[src/rtl/pipe_hazard_ctrl_if.sv]
// Decode-side hazard control bundle.
// Slave side is the hazard controller; master side drives decode info.
interface pipe_hazard_ctrl_if #(
   parameter int ADDR_W = 4,
   parameter int FW     = 2,
   parameter int CNT_W  = 16
);
   logic              id_valid;
   logic [ADDR_W-1:0] id_src0;
   logic [ADDR_W-1:0] id_src1;
   logic              id_src0_en;
   logic              id_src1_en;
   logic [ADDR_W-1:0] id_dst;
   logic              id_we;
   logic              id_load;
   logic              id_hlt;
   logic              ex_kill;
   logic              ex_we_cancel;
   logic              stall_id;
   logic [FW-1:0]     fwd0;
   logic [FW-1:0]     fwd1;
   logic              halted;
   logic [CNT_W-1:0]  stall_cnt;

   modport master (
      output id_valid, id_src0, id_src1, id_src0_en, id_src1_en,
      output id_dst, id_we, id_load, id_hlt, ex_kill, ex_we_cancel,
      input  stall_id, fwd0, fwd1, halted, stall_cnt
   );

   modport slave (
      input  id_valid, id_src0, id_src1, id_src0_en, id_src1_en,
      input  id_dst, id_we, id_load, id_hlt, ex_kill, ex_we_cancel,
      output stall_id, fwd0, fwd1, halted, stall_cnt
   );
endinterface

[src/rtl/pipe_hazard_ctrl.sv]
// Post-decode hazard tracker: forwarding selects, load-use stall,
// halt drain and saturating stall counter.
module pipe_hazard_ctrl #(
   parameter int P_STAGES = 3,
   parameter int ADDR_W   = 4,
   parameter int LOAD_LAT = 1,
   parameter int CNT_W    = 16
) (
   input logic clk,
   input logic rst_n,
   pipe_hazard_ctrl_if.slave bus
);
   localparam int FW = $clog2(P_STAGES + 1);

   logic [P_STAGES:1] v_q;
   logic [P_STAGES:1] we_q;
   logic [P_STAGES:1] ld_q;
   logic [P_STAGES:1] hlt_q;
   logic [ADDR_W-1:0] dst_q [1:P_STAGES];

   logic             halt_pend_q;
   logic             halted_q;
   logic [CNT_W-1:0] cnt_q;

   logic [FW-1:0] fwd0;
   logic [FW-1:0] fwd1;
   logic          lu0;
   logic          lu1;
   logic          stall;
   logic          issue;
   logic          retire;

   // Youngest matching stage wins: scan oldest to youngest, last hit sticks.
   always_comb begin
      fwd0 = '0;
      fwd1 = '0;
      lu0  = 1'b0;
      lu1  = 1'b0;
      for (int k = P_STAGES; k >= 1; k--) begin
         if (bus.id_src0_en && v_q[k] && we_q[k] &&
             dst_q[k] == bus.id_src0 && bus.id_src0 != '0) begin
            fwd0 = FW'(k);
            lu0  = (k <= LOAD_LAT) && ld_q[k];
         end
         if (bus.id_src1_en && v_q[k] && we_q[k] &&
             dst_q[k] == bus.id_src1 && bus.id_src1 != '0) begin
            fwd1 = FW'(k);
            lu1  = (k <= LOAD_LAT) && ld_q[k];
         end
      end
   end

   assign stall  = bus.id_valid & (lu0 | lu1 | halt_pend_q | halted_q);
   assign issue  = bus.id_valid & ~stall & ~bus.ex_kill;
   assign retire = v_q[P_STAGES] & hlt_q[P_STAGES];

   assign bus.stall_id  = stall;
   assign bus.fwd0      = fwd0;
   assign bus.fwd1      = fwd1;
   assign bus.halted    = halted_q;
   assign bus.stall_cnt = cnt_q;

   // Stage tracker: always shifts, bubble enters when nothing issues.
   always_ff @(posedge clk or negedge rst_n) begin
      if (!rst_n) begin
         v_q   <= '0;
         we_q  <= '0;
         ld_q  <= '0;
         hlt_q <= '0;
         for (int k = 1; k <= P_STAGES; k++) begin
            dst_q[k] <= '0;
         end
      end else begin
         v_q[1]   <= issue;
         we_q[1]  <= issue & bus.id_we;
         ld_q[1]  <= issue & bus.id_load;
         hlt_q[1] <= issue & bus.id_hlt;
         dst_q[1] <= issue ? bus.id_dst : '0;
         v_q[2]   <= v_q[1];
         we_q[2]  <= we_q[1] & ~bus.ex_we_cancel;
         ld_q[2]  <= ld_q[1];
         hlt_q[2] <= hlt_q[1];
         dst_q[2] <= dst_q[1];
         for (int k = 3; k <= P_STAGES; k++) begin
            v_q[k]   <= v_q[k-1];
            we_q[k]  <= we_q[k-1];
            ld_q[k]  <= ld_q[k-1];
            hlt_q[k] <= hlt_q[k-1];
            dst_q[k] <= dst_q[k-1];
         end
      end
   end

   // Halt drain: pending from issue until the halt reaches the last stage.
   always_ff @(posedge clk or negedge rst_n) begin
      if (!rst_n) begin
         halt_pend_q <= 1'b0;
         halted_q    <= 1'b0;
      end else if (retire) begin
         halt_pend_q <= 1'b0;
         halted_q    <= 1'b1;
      end else if (issue && bus.id_hlt) begin
         halt_pend_q <= 1'b1;
      end
   end

   // Stall counter saturates and freezes once the core has halted.
   always_ff @(posedge clk or negedge rst_n) begin
      if (!rst_n) begin
         cnt_q <= '0;
      end else if (stall && !halted_q && !(&cnt_q)) begin
         cnt_q <= cnt_q + 1'b1;
      end
   end
endmodule

[src/flat_wrapper.sv]
// flat-port wrapper written by rule: the top's interface ports become plain ports
module pipe_hazard_ctrl_flat 
#(
   parameter int P_STAGES = 3,
   parameter int ADDR_W   = 4,
   parameter int LOAD_LAT = 1,
   parameter int CNT_W    = 16
)
  (clk, rst_n, bus_id_valid, bus_id_src0, bus_id_src1, bus_id_src0_en, bus_id_src1_en, bus_id_dst, bus_id_we, bus_id_load, bus_id_hlt, bus_ex_kill, bus_ex_we_cancel, bus_stall_id, bus_fwd0, bus_fwd1, bus_halted, bus_stall_cnt);
  pipe_hazard_ctrl_if #(.ADDR_W(ADDR_W), .FW((2)), .CNT_W(CNT_W)) bus_i ();
  input logic clk;
  input logic rst_n;
  input wire logic [$bits(bus_i.id_valid)-1:0] bus_id_valid;
  input wire logic [$bits(bus_i.id_src0)-1:0] bus_id_src0;
  input wire logic [$bits(bus_i.id_src1)-1:0] bus_id_src1;
  input wire logic [$bits(bus_i.id_src0_en)-1:0] bus_id_src0_en;
  input wire logic [$bits(bus_i.id_src1_en)-1:0] bus_id_src1_en;
  input wire logic [$bits(bus_i.id_dst)-1:0] bus_id_dst;
  input wire logic [$bits(bus_i.id_we)-1:0] bus_id_we;
  input wire logic [$bits(bus_i.id_load)-1:0] bus_id_load;
  input wire logic [$bits(bus_i.id_hlt)-1:0] bus_id_hlt;
  input wire logic [$bits(bus_i.ex_kill)-1:0] bus_ex_kill;
  input wire logic [$bits(bus_i.ex_we_cancel)-1:0] bus_ex_we_cancel;
  output wire logic [$bits(bus_i.stall_id)-1:0] bus_stall_id;
  output wire logic [$bits(bus_i.fwd0)-1:0] bus_fwd0;
  output wire logic [$bits(bus_i.fwd1)-1:0] bus_fwd1;
  output wire logic [$bits(bus_i.halted)-1:0] bus_halted;
  output wire logic [$bits(bus_i.stall_cnt)-1:0] bus_stall_cnt;
  assign bus_i.id_valid = bus_id_valid;
  assign bus_i.id_src0 = bus_id_src0;
  assign bus_i.id_src1 = bus_id_src1;
  assign bus_i.id_src0_en = bus_id_src0_en;
  assign bus_i.id_src1_en = bus_id_src1_en;
  assign bus_i.id_dst = bus_id_dst;
  assign bus_i.id_we = bus_id_we;
  assign bus_i.id_load = bus_id_load;
  assign bus_i.id_hlt = bus_id_hlt;
  assign bus_i.ex_kill = bus_ex_kill;
  assign bus_i.ex_we_cancel = bus_ex_we_cancel;
  assign bus_stall_id = bus_i.stall_id;
  assign bus_fwd0 = bus_i.fwd0;
  assign bus_fwd1 = bus_i.fwd1;
  assign bus_halted = bus_i.halted;
  assign bus_stall_cnt = bus_i.stall_cnt;
  pipe_hazard_ctrl #(.P_STAGES(P_STAGES), .ADDR_W(ADDR_W), .LOAD_LAT(LOAD_LAT), .CNT_W(CNT_W)) u_core (.clk(clk), .rst_n(rst_n), .bus(bus_i));
endmodule
[config.mk]
export PLATFORM = asap7
export DESIGN_NAME = pipe_hazard_ctrl_flat
export DESIGN_NICKNAME = d
export VERILOG_FILES = /design/src/rtl/pipe_hazard_ctrl_if.sv /design/src/rtl/pipe_hazard_ctrl.sv /design/src/flat_wrapper.sv
export SDC_FILE = /design/constraint.sdc
export NUM_CORES = 1
export LEC_CHECK = 0
export BUFFER_PORTS_ARGS = -buffer_cell BUFx2_ASAP7_75t_R
export CORE_MARGIN = 1
export CORE_UTILIZATION = 47
export CORNER = TC
export CTS_BUF_LIST = BUFx8_ASAP7_75t_R BUFx16f_ASAP7_75t_R
export CTS_CLUSTER_SIZE = 30
export DETAILED_ROUTE_END_ITERATION = 16
export PLACE_DENSITY = 0.81
export SYNTH_ARGS = -nofsm -noshare
export SYNTH_HDL_FRONTEND = slang
export SYNTH_SLANG_ARGS = --single-unit
[constraint.sdc]
# times in ps, capacitances in fF
create_clock -name clk -period 1030 [get_ports clk]
set_input_delay 154.5 -clock clk [delete_from_list [all_inputs] [get_ports clk]]
set_output_delay 154.5 -clock clk [all_outputs]
set_load 2 [all_outputs]
==> flow_metrics.py, run 1 <==
metrics = {
    "critical_path": {
        "start_kind": "input pin",
        "crit_path_end_kind": "output port",
        "cp.arrival_ps": 364,
        "r2r_setup_slack_ps": 657,
        "r2r_cells": 6,
        "crit_path_frequent_cell": "BUFx2",
        "crit_path_top_delay_cell": "AND5x1",
        "cp_cell_sequence": "BUFx2, XOR2x2, AND5x1, AND3x1, OR3x1, AND2x2, BUFx2",
        "critPathBufInv": 2,
        "crit_start": "bus_id_src0[1]",
        "crit_type": "input pin to output port",
        "cp-endpoint": "bus_stall_id",
        "worst-path-stages": 7,
        "path_delay_family": "simple AND/OR/NAND/NOR gates",
        "r2r-start": "u_core.bus.stall_cnt[0]$_DFFE_PN0P_",
        "critPathMaxStageDelay_ps": 49,
        "worstPathMaxFanout": 5,
        "r2r_end": "u_core.bus.stall_cnt[3]$_DFFE_PN0P_",
        "crit_required_ps": 876,
    },
    "floorplanning": {
        "num_rows": 29,
        "design.die.area_um2": 101,
        "die_y_um": 10.1,
        "start_util": 0.487,
        "coreArea_um2": 62.6,
        "fp.dieW_um": 10.1,
        "io_pins": 44,
    },
    "synth": {
        "synth_xor_area_frac": 0.178,
        "netlist.area_leader.share": 0.497,
        "synth_compound_gate_area_share": 0.0837,
        "synth_ff_type": "DFFASRHQNx1",
        "async_reset_ff_frac": 1.00,
        "yosysMostFrequentCell": "DFFASRHQNx1",
        "synthDistinctLibCells": 31,
        "synthAdderAreaFrac": 0,
        "ys_warn_count": 1,
        "syn_area_um2": 30.5,
        "netlist_instances": 187,
        "synth_common_cells": "DFFASRHQNx1 (40), INVx1 (36), XOR2x2 (14)",
        "synth_seq_cells": 40,
        "synthSimpleGateAreaFrac": 0.181,
        "synth_area_leader_cell": "DFFASRHQNx1",
        "synth_area_per_cell_um2": 0.163,
        "synthTopCellsByArea": "DFFASRHQNx1 (50%), XOR2x2 (7.4%), XNOR2x2 (5.3%)",
        "synth_comb_area_leader": "simple AND/OR/NAND/NOR gates",
        "yosysSeqAreaShare": 0.497,
    },
    "timing": {
        "period_minus_slack_ps": 519,
        "postLayoutSetupSlackWorst_ps": 511,
        "setup_tns_ps": 0,
        "finalHoldViolCount": 0,
        "fin_skew_ps": 2.84,
        "tightest_slew_ps": 175,
        "timing.final.crit_share": 0.504,
        "slew_headroom": 0.453,
        "slew_violations": 0,
        "rsz0062_at_grt": "false",
        "max_clock_freq_mhz": 1930,
        "setup_viol": 0,
    },
    "cts": {
        "cts-root-buf": "BUFx8",
        "cts_buffers": 5,
        "cts.sinks": 40,
        "clk_latency_ps": 48,
        "cts_setup_buffers": 0,
        "cts-resized-gates": 0,
        "cts_tree": "built",
        "htree_levels": 2,
        "clk_pin_slew_ps": 16,
        "hold_buffers": 0,
        "clockBufferDepth": 2,
    },
    "worst_hold_path": {
        "hold_class": "flip-flop to flip-flop",
    },
    "power_and_ir_drop": {
        "leakagePower_uw": 0.0253,
        "power_density_nw_per_um2": 2950,
        "ir_drop_uv": 719,
    },
    "detailed_routing": {
        "routed_via_density": 5.80,
        "finalWirelength_um": 492,
        "ant_nets": 0,
        "wl_m2_um": 175,
        "route.m3.wl_um": 241,
        "dr.pass1.iters": 3,
        "drcViolationCount": 0,
        "wl_per_cell_um": 1.48,
        "wl_m4_um": 51,
        "drt-initial-drc-count": 71,
        "num_vias": 1930,
    },
    "cells_and_area": {
        "nets": 296,
        "insertedDiodeCount": 0,
        "area_delta_synth_final_pct": 25.0,
        "nFillCells": 339,
        "regArea_um2": 15.2,
        "drive_above_1_share": 0.356,
        "multi_input_area_um2": 13.5,
    },
    "flow_run": {
        "maxCapViolations": 0,
    },
    "placed_design": {
        "port_buffers": 43,
        "place_ws_ps": 511,
        "gp_routability_congestion": 0.564,
        "dp.final_hpwl_um": 398,
    },
    "grt": {
        "grt_pass1_vias": 1854,
        "overflow": 0,
        "grt.total_usage": 0.0638,
        "grt_max_degree": 41,
        "grt_pass1_wl_um": 817,
    },
    "run_status": {
        "status": "finished clean",
    },
}
==> cell families (layout without fill, tap and decap cells) <==
kind of cell	count (synthesis)	after routing
compound gates	19	19
xor+xnor	33	33
buf+inv	38	87
flops	40	40
other cells	1	40
simple gates	56	56
==> worst min path at each step <==
stage / slack [ps] / depth (start not counted) / endpoint / startpoint
2_1_floorplan: 47 / 1 / u_core.hlt_q[2]$_DFF_PN0_ / u_core.hlt_q[1]$_DFF_PN0_
3_3_place_gp: 47 / 1 / u_core.hlt_q[3]$_DFF_PN0_ / u_core.hlt_q[2]$_DFF_PN0_
3_5_place_dp: 47 / 1 / u_core.hlt_q[3]$_DFF_PN0_ / u_core.hlt_q[2]$_DFF_PN0_
4_1_cts: 46 / 1 / u_core.hlt_q[3]$_DFF_PN0_ / u_core.hlt_q[2]$_DFF_PN0_
5_1_grt: 47 / 1 / u_core.hlt_q[3]$_DFF_PN0_ / u_core.hlt_q[2]$_DFF_PN0_
6_report: 45 / 1 / u_core.hlt_q[3]$_DFF_PN0_ / u_core.hlt_q[2]$_DFF_PN0_
==> report_power, final <==
group | switching (µW) | total [µW] | internal [µW]
registers | 5.22 | 43.1 | 37.9
clock network | 15.2 | 38.6 | 23.4
logic | 15.5 | 30.7 | 15.3
==> cell usage in the layout (no fill, tap or decap), drive strengths merged, types with 4 or more instances in the layout <==
master,synthesis,final
OAI21,6,6
DFFASRHQN,40,40
NAND2,5,5
AND2,13,13
BUF,2,50
OR4,11,11
XNOR2,19,19
XOR2,14,14
OR3,10,10
TIEHI,1,40
INV,36,37
OR5,4,4
==> metrics by stage <==
stage	area [µm²]	utilization	power [µW]	hold slack (ps)	cells
6_report	38.1	0.609	112	44.8	333
5_1_grt	38.1	0.609	116	47.0	333
4_1_cts	38.1	0.609	113	46.5	333
3_5_place_dp	36.8	0.588	74.8	47.5	325
3_3_place_gp	36.8	0.588	74.4	47.3	325
2_1_floorplan	32.2	-	65.8	46.6	226
==> final cells by class <==
class | count | area share
Inverter | 36 | 0.0413
Clock buffer | 7 | 0.0321
Tap cell | 58 | 0.0444
Clock inverter | 1 | 0.00191
Multi-Input combinational cell | 108 | 0.354
Sequential cell | 40 | 0.398
Tie cell | 40 | 0.0459
Timing Repair Buffer | 43 | 0.0822
==> state kept, by name, indices dropped and copies added (netlist names) <==
signal                count
u_core.bus.halted         1
u_core.v_q                3
u_core.bus.stall_cnt     16
u_core.dst_q             12
u_core.ld_q               1
u_core.hlt_q              3
u_core.we_q               3
u_core.halt_pend_q        1
==> worst reg2reg max path, stage by stage (launching register included) <==
cell and delay [ps]:
DFFASRHQNx1 79, OR4x1 57, OR4x1 52, OR5x1 68, NOR3x2 37, OR5x1 40
XNOR2x2 24
==> metal layers <==
layer | GRT usage | share of wire
M7 | 0 | 0
M6 | 0 | 0
M4 | 0.0265 | 0.10
M5 | 0.0264 | 0.047
M3 | 0.127 | 0.49
M2 | 0.133 | 0.36
Note: power is estimated with default switching activity, not from simulation.
==> run 2, diff against run 1 <==
Settings changed: PLACE_DENSITY 0.81 to 0.84.
Clock period 1030 ps to 450 ps, I/O delays scaled along.
==> flow_metrics.py, run 2 (same netlist as run 1, synthesis figures left out) <==
metrics = {
    "run_status": {
        "status": "finished clean",
    },
    "placed_design": {
        "gp_routability_congestion": 0.554,
        "dp.cells": 325,
        "dp.final_hpwl_um": 412,
        "port_buffers": 43,
        "place_ws_ps": 81.9,
    },
    "detailed_routing": {
        "routed_via_density": 5.82,
        "num_vias": 1938,
        "wl_per_cell_um": 1.56,
        "dr.pass1.iters": 4,
        "drcViolationCount": 0,
        "drt-initial-drc-count": 5,
        "finalWirelength_um": 519,
        "ant_nets": 0,
    },
    "grt": {
        "grt.total_usage": 0.0672,
        "grt_pass1_wl_um": 860,
        "grt_pass1_vias": 1927,
        "grt_max_degree": 41,
        "overflow": 0,
    },
    "floorplanning": {
        "coreArea_um2": 62.6,
        "die_y_um": 10.1,
        "num_rows": 29,
        "io_pins": 44,
        "design.die.area_um2": 101,
        "start_util": 0.487,
        "fp.dieW_um": 10.1,
    },
    "critical_path": {
        "crit_path_end_kind": "output port",
        "crit_required_ps": 383,
        "crit_type": "flip-flop to output port",
        "worstPathMaxFanout": 3,
        "cp.arrival_ps": 314,
        "r2r_setup_slack_ps": 81,
        "start_kind": "flip-flop",
    },
    "cells_and_area": {
        "largest_reg_flops": 16,
        "regArea_um2": 15.2,
        "multi_input_area_um2": 13.5,
        "layout_commonest_cell": "BUFx2",
        "insertedDiodeCount": 0,
        "layout_common_cells": "BUFx2 (43), DFFASRHQNx1 (40), TIEHIx1 (40)",
        "drive_above_1_share": 0.353,
        "nFillCells": 324,
        "area_delta_synth_final_pct": 24.1,
        "nets": 296,
        "final_cells": 333,
    },
    "timing": {
        "max_clock_freq_mhz": 2620,
        "fin_skew_ps": 2.75,
        "setup_tns_ps": 0,
        "setup_viol": 0,
        "slew_violations": 0,
        "tightest_slew_ps": 173,
        "period_minus_slack_ps": 382,
        "finalHoldViolCount": 0,
        "postLayoutSetupSlackWorst_ps": 68.1,
        "timing.final.crit_share": 0.849,
        "fin_hold_ws_ps": 29.2,
        "slew_headroom": 0.460,
        "rsz0062_at_grt": "false",
    },
    "cts": {
        "cts_setup_buffers": 0,
        "cts_buffers": 5,
        "cts_tree": "built",
        "htree_levels": 2,
        "hold_buffers": 0,
        "cts.sinks": 40,
        "clockBufferDepth": 2,
        "clk_latency_ps": 48,
        "cts-resized-gates": 0,
        "cts-root-buf": "BUFx8",
        "clk_pin_slew_ps": 17,
    },
    "power_and_ir_drop": {
        "power_density_nw_per_um2": 6480,
        "leakagePower_uw": 0.0249,
        "ir_drop_uv": 1840,
    },
    "flow_run": {
        "maxCapViolations": 0,
    },
    "worst_hold_path": {
        "hold_class": "input pin to flip-flop",
    },
}
[run 2: changes by cell type in the layout (fill, tap and decap cells not counted), sizes merged]
cell  previous run  this run
INV             37        39
BUF             50        48
[run 2: final timing paths]
| check | start | to | depth (start not counted) |
|---|---|---|---|
| max | u_core.dst_q[9]$_DFF_PN0_ | bus_stall_id | 6 |
| min | bus_ex_we_cancel | u_core.we_q[2]$_DFF_PN0_ | 2 |
| max reg2reg | u_core.bus.stall_cnt[0]$_DFFE_PN0P_ | u_core.bus.stall_cnt[3]$_DFFE_PN0P_ | 6 |
| max in group asynchronous | rst_n | u_core.ld_q[1]$_DFF_PN0_ | 1 |
| min reg2reg | u_core.hlt_q[2]$_DFF_PN0_ | u_core.hlt_q[3]$_DFF_PN0_ | 1 |
| min in group asynchronous | rst_n | u_core.bus.stall_cnt[12]$_DFFE_PN0P_ | 1 |
[run 2: critical path, stage by stage, from the launching register on]
cell	delay [ps]
DFFASRHQNx1	74
XOR2x2	43
AND5x1	49
AND3x1	40
OR3x1	21
AND2x2	19
BUFx2	20
[run 2: power breakdown]
part	internal, µW	switching, µW	leakage (µW)
Sequential	86.8	12.2	0.00604
Clock	39.7	35.7	0.00135
Combinational	35.0	36.0	0.0176
[run 2: cell type report]
cell class,count,share of cell area
sequential,40,0.400
multi-input combinational,108,0.357
timing repair buffer,43,0.0828
tie,40,0.0462
tap,58,0.0447
inverter,36,0.0416
clock buffer,5,0.0231
clock inverter,3,0.00462
[run 2: layer usage]
layer	GRT usage	part of all wire	wire length, µm	up-vias
M7	0	0	0	-
M6	0	0	0	0
M5	0.0323	0.058	30	0
M4	0.0212	0.075	39	34
M3	0.135	0.51	265	107
M2	0.141	0.35	183	1074
M1	-	-	-	723
[run 2: through the flow]
| step | power [µW] | cell area (µm²) | util |
|---|---|---|---|
| floorplan | 151 | 32.2 | - |
| global placement | 170 | 36.8 | 0.588 |
| detailed placement | 172 | 36.8 | 0.588 |
| CTS | 246 | 37.9 | 0.605 |
| global route | 253 | 37.9 | 0.605 |
| finish | 245 | 37.9 | 0.605 |
==> run 3, diff against run 2 <==
Settings changed: PLACE_DENSITY 0.84 to 0.81.
Clock period 450 ps to 390 ps, I/O delays scaled along.
==> flow_metrics.py, run 3 (same netlist as run 1, synthesis figures left out) <==
metrics = {
    "run_status": {
        "status": "finished clean",
    },
    "placed_design": {
        "gp_routability_congestion": 0.555,
        "port_buffers": 43,
        "placed_area_um2": 36.9,
        "dp.cells": 326,
        "dp.final_hpwl_um": 412,
    },
    "timing": {
        "period_minus_slack_ps": 369,
        "setup_tns_ps": 0,
        "finalHoldViolCount": 0,
        "setup_viol": 0,
        "slew_headroom": 0.453,
        "tightest_slew_ps": 175,
        "fin_skew_ps": 2.20,
        "fin_hold_ws_ps": 20.5,
        "rsz0062_at_grt": "false",
        "timing.final.crit_share": 0.947,
        "max_clock_freq_mhz": 2710,
        "slew_violations": 0,
    },
    "cells_and_area": {
        "drive_above_1_share": 0.359,
        "largest_reg_flops": 16,
        "insertedDiodeCount": 0,
        "layout_common_cells": "BUFx2 (43), DFFASRHQNx1 (40), TIEHIx1 (40)",
        "design_area_um2": 38.2,
        "final_cells": 334,
        "nFillCells": 344,
        "area_delta_synth_final_pct": 25.2,
        "layout_commonest_cell": "BUFx2",
        "nets": 297,
    },
    "cts": {
        "cts_tree": "built",
        "clockBufferDepth": 2,
        "hold_buffers": 0,
        "cts-root-buf": "BUFx8",
        "htree_levels": 2,
        "clk_latency_ps": 48,
        "cts.sinks": 40,
        "cts_setup_buffers": 0,
        "cts_buffers": 5,
        "clk_pin_slew_ps": 15,
        "cts-resized-gates": 0,
    },
    "worst_hold_path": {
        "hold_class": "input pin to flip-flop",
        "hp-start": "bus_ex_we_cancel",
    },
    "critical_path": {
        "crit_required_ps": 332,
        "crit_type": "flip-flop to output port",
        "crit_path_end_kind": "output port",
        "start_kind": "flip-flop",
        "r2r-start": "u_core.bus.stall_cnt[1]$_DFFE_PN0P_",
        "worstPathMaxFanout": 3,
        "crit_start": "u_core.dst_q[11]$_DFF_PN0_",
        "cp.arrival_ps": 311,
    },
    "detailed_routing": {
        "routed_via_density": 5.69,
        "drt-initial-drc-count": 37,
        "wl_per_cell_um": 1.55,
        "finalWirelength_um": 519,
        "drcViolationCount": 0,
        "ant_nets": 0,
        "dr.pass1.iters": 2,
        "num_vias": 1899,
    },
    "floorplanning": {
        "coreArea_um2": 62.6,
        "die_y_um": 10.1,
        "start_util": 0.487,
        "num_rows": 29,
        "design.die.area_um2": 101,
        "io_pins": 44,
        "fp.dieW_um": 10.1,
    },
    "power_and_ir_drop": {
        "leakagePower_uw": 0.0255,
        "power_density_nw_per_um2": 7860,
        "p_sw_uw": 96.0,
        "seq_power_share": 0.373,
        "power_uw": 300,
        "switching_share": 0.320,
        "combPwrFrac": 0.286,
        "intPower_uw": 204,
        "ir_drop_uv": 1900,
        "p_clk_frac": 0.341,
    },
    "flow_run": {
        "maxCapViolations": 0,
    },
    "grt": {
        "overflow": 0,
        "grt_max_degree": 41,
        "grt_pass1_wl_um": 843,
        "grt.total_usage": 0.0668,
        "grt_pass1_vias": 1924,
    },
}
-- run 3: cell count changes in the layout (fill, tap and decap cells not counted), sizes merged --
cell / delta
BUF: +3
INV: -2
-- run 3: area by class of cell --
class,count,area [µm²],area share
well taps,58,1.69,0.0443
tie cells,40,1.75,0.0458
clock buffers,7,1.22,0.0321
multi-input cells,108,13.5,0.353
repair buffers,44,3.22,0.0844
clock inverters,1,0.0729,0.00191
inverters,36,1.57,0.0412
flip-flops and latches,40,15.2,0.397
-- run 3: metrics by stage --
step | worst slack (ps) | util
final | 20.6 | 0.610
after global routing | 13.0 | 0.610
after CTS | 19.2 | 0.610
after detailed placement | 31.1 | 0.590
after global placement | 35.1 | 0.590
after floorplan | 33.4 | -
-- run 3: worst paths after layout --
check	end	slack [ps]	cells past startpoint
min in group asynchronous	u_core.bus.stall_cnt[13]$_DFFE_PN0P_	39	1
min	u_core.we_q[2]$_DFF_PN0_	21	2
max in group asynchronous	u_core.bus.halted$_DFFE_PN0P_	313	1
min reg2reg	u_core.hlt_q[3]$_DFF_PN0_	47	1
max	bus_stall_id	21	6
max reg2reg	u_core.bus.stall_cnt[3]$_DFFE_PN0P_	31	6
-- run 3: worst max-delay path: stages (launching register included) --
cell	delay [ps]
DFFASRHQNx1	72
XOR2x2	42
AND5x1	48
AND3x1	40
OR3x1	22
AND2x2	19
BUFx2	20
-- run 3: power groups by stage --
stage	registers [µW]	clock network [µW]	logic, µW
2_1_floorplan	114	0	59.8
3_3_place_gp	114	0	85.3
4_1_cts	112	104	86.5
5_1_grt	113	108	89.9
6_report	112	102	85.8
3_5_place_dp	114	0	86.4
-- run 3: per-layer routing --
layer / routed length, µm / up-vias / global-route usage
M1: - / 724 / -
M2: 183 / 1064 / 0.127
M3: 264 / 90 / 0.140
M4: 49 / 21 / 0.0327
M5: 21 / 0 / 0.0264
M6: 0 / 0 / 0
M7: 0 / - / 0
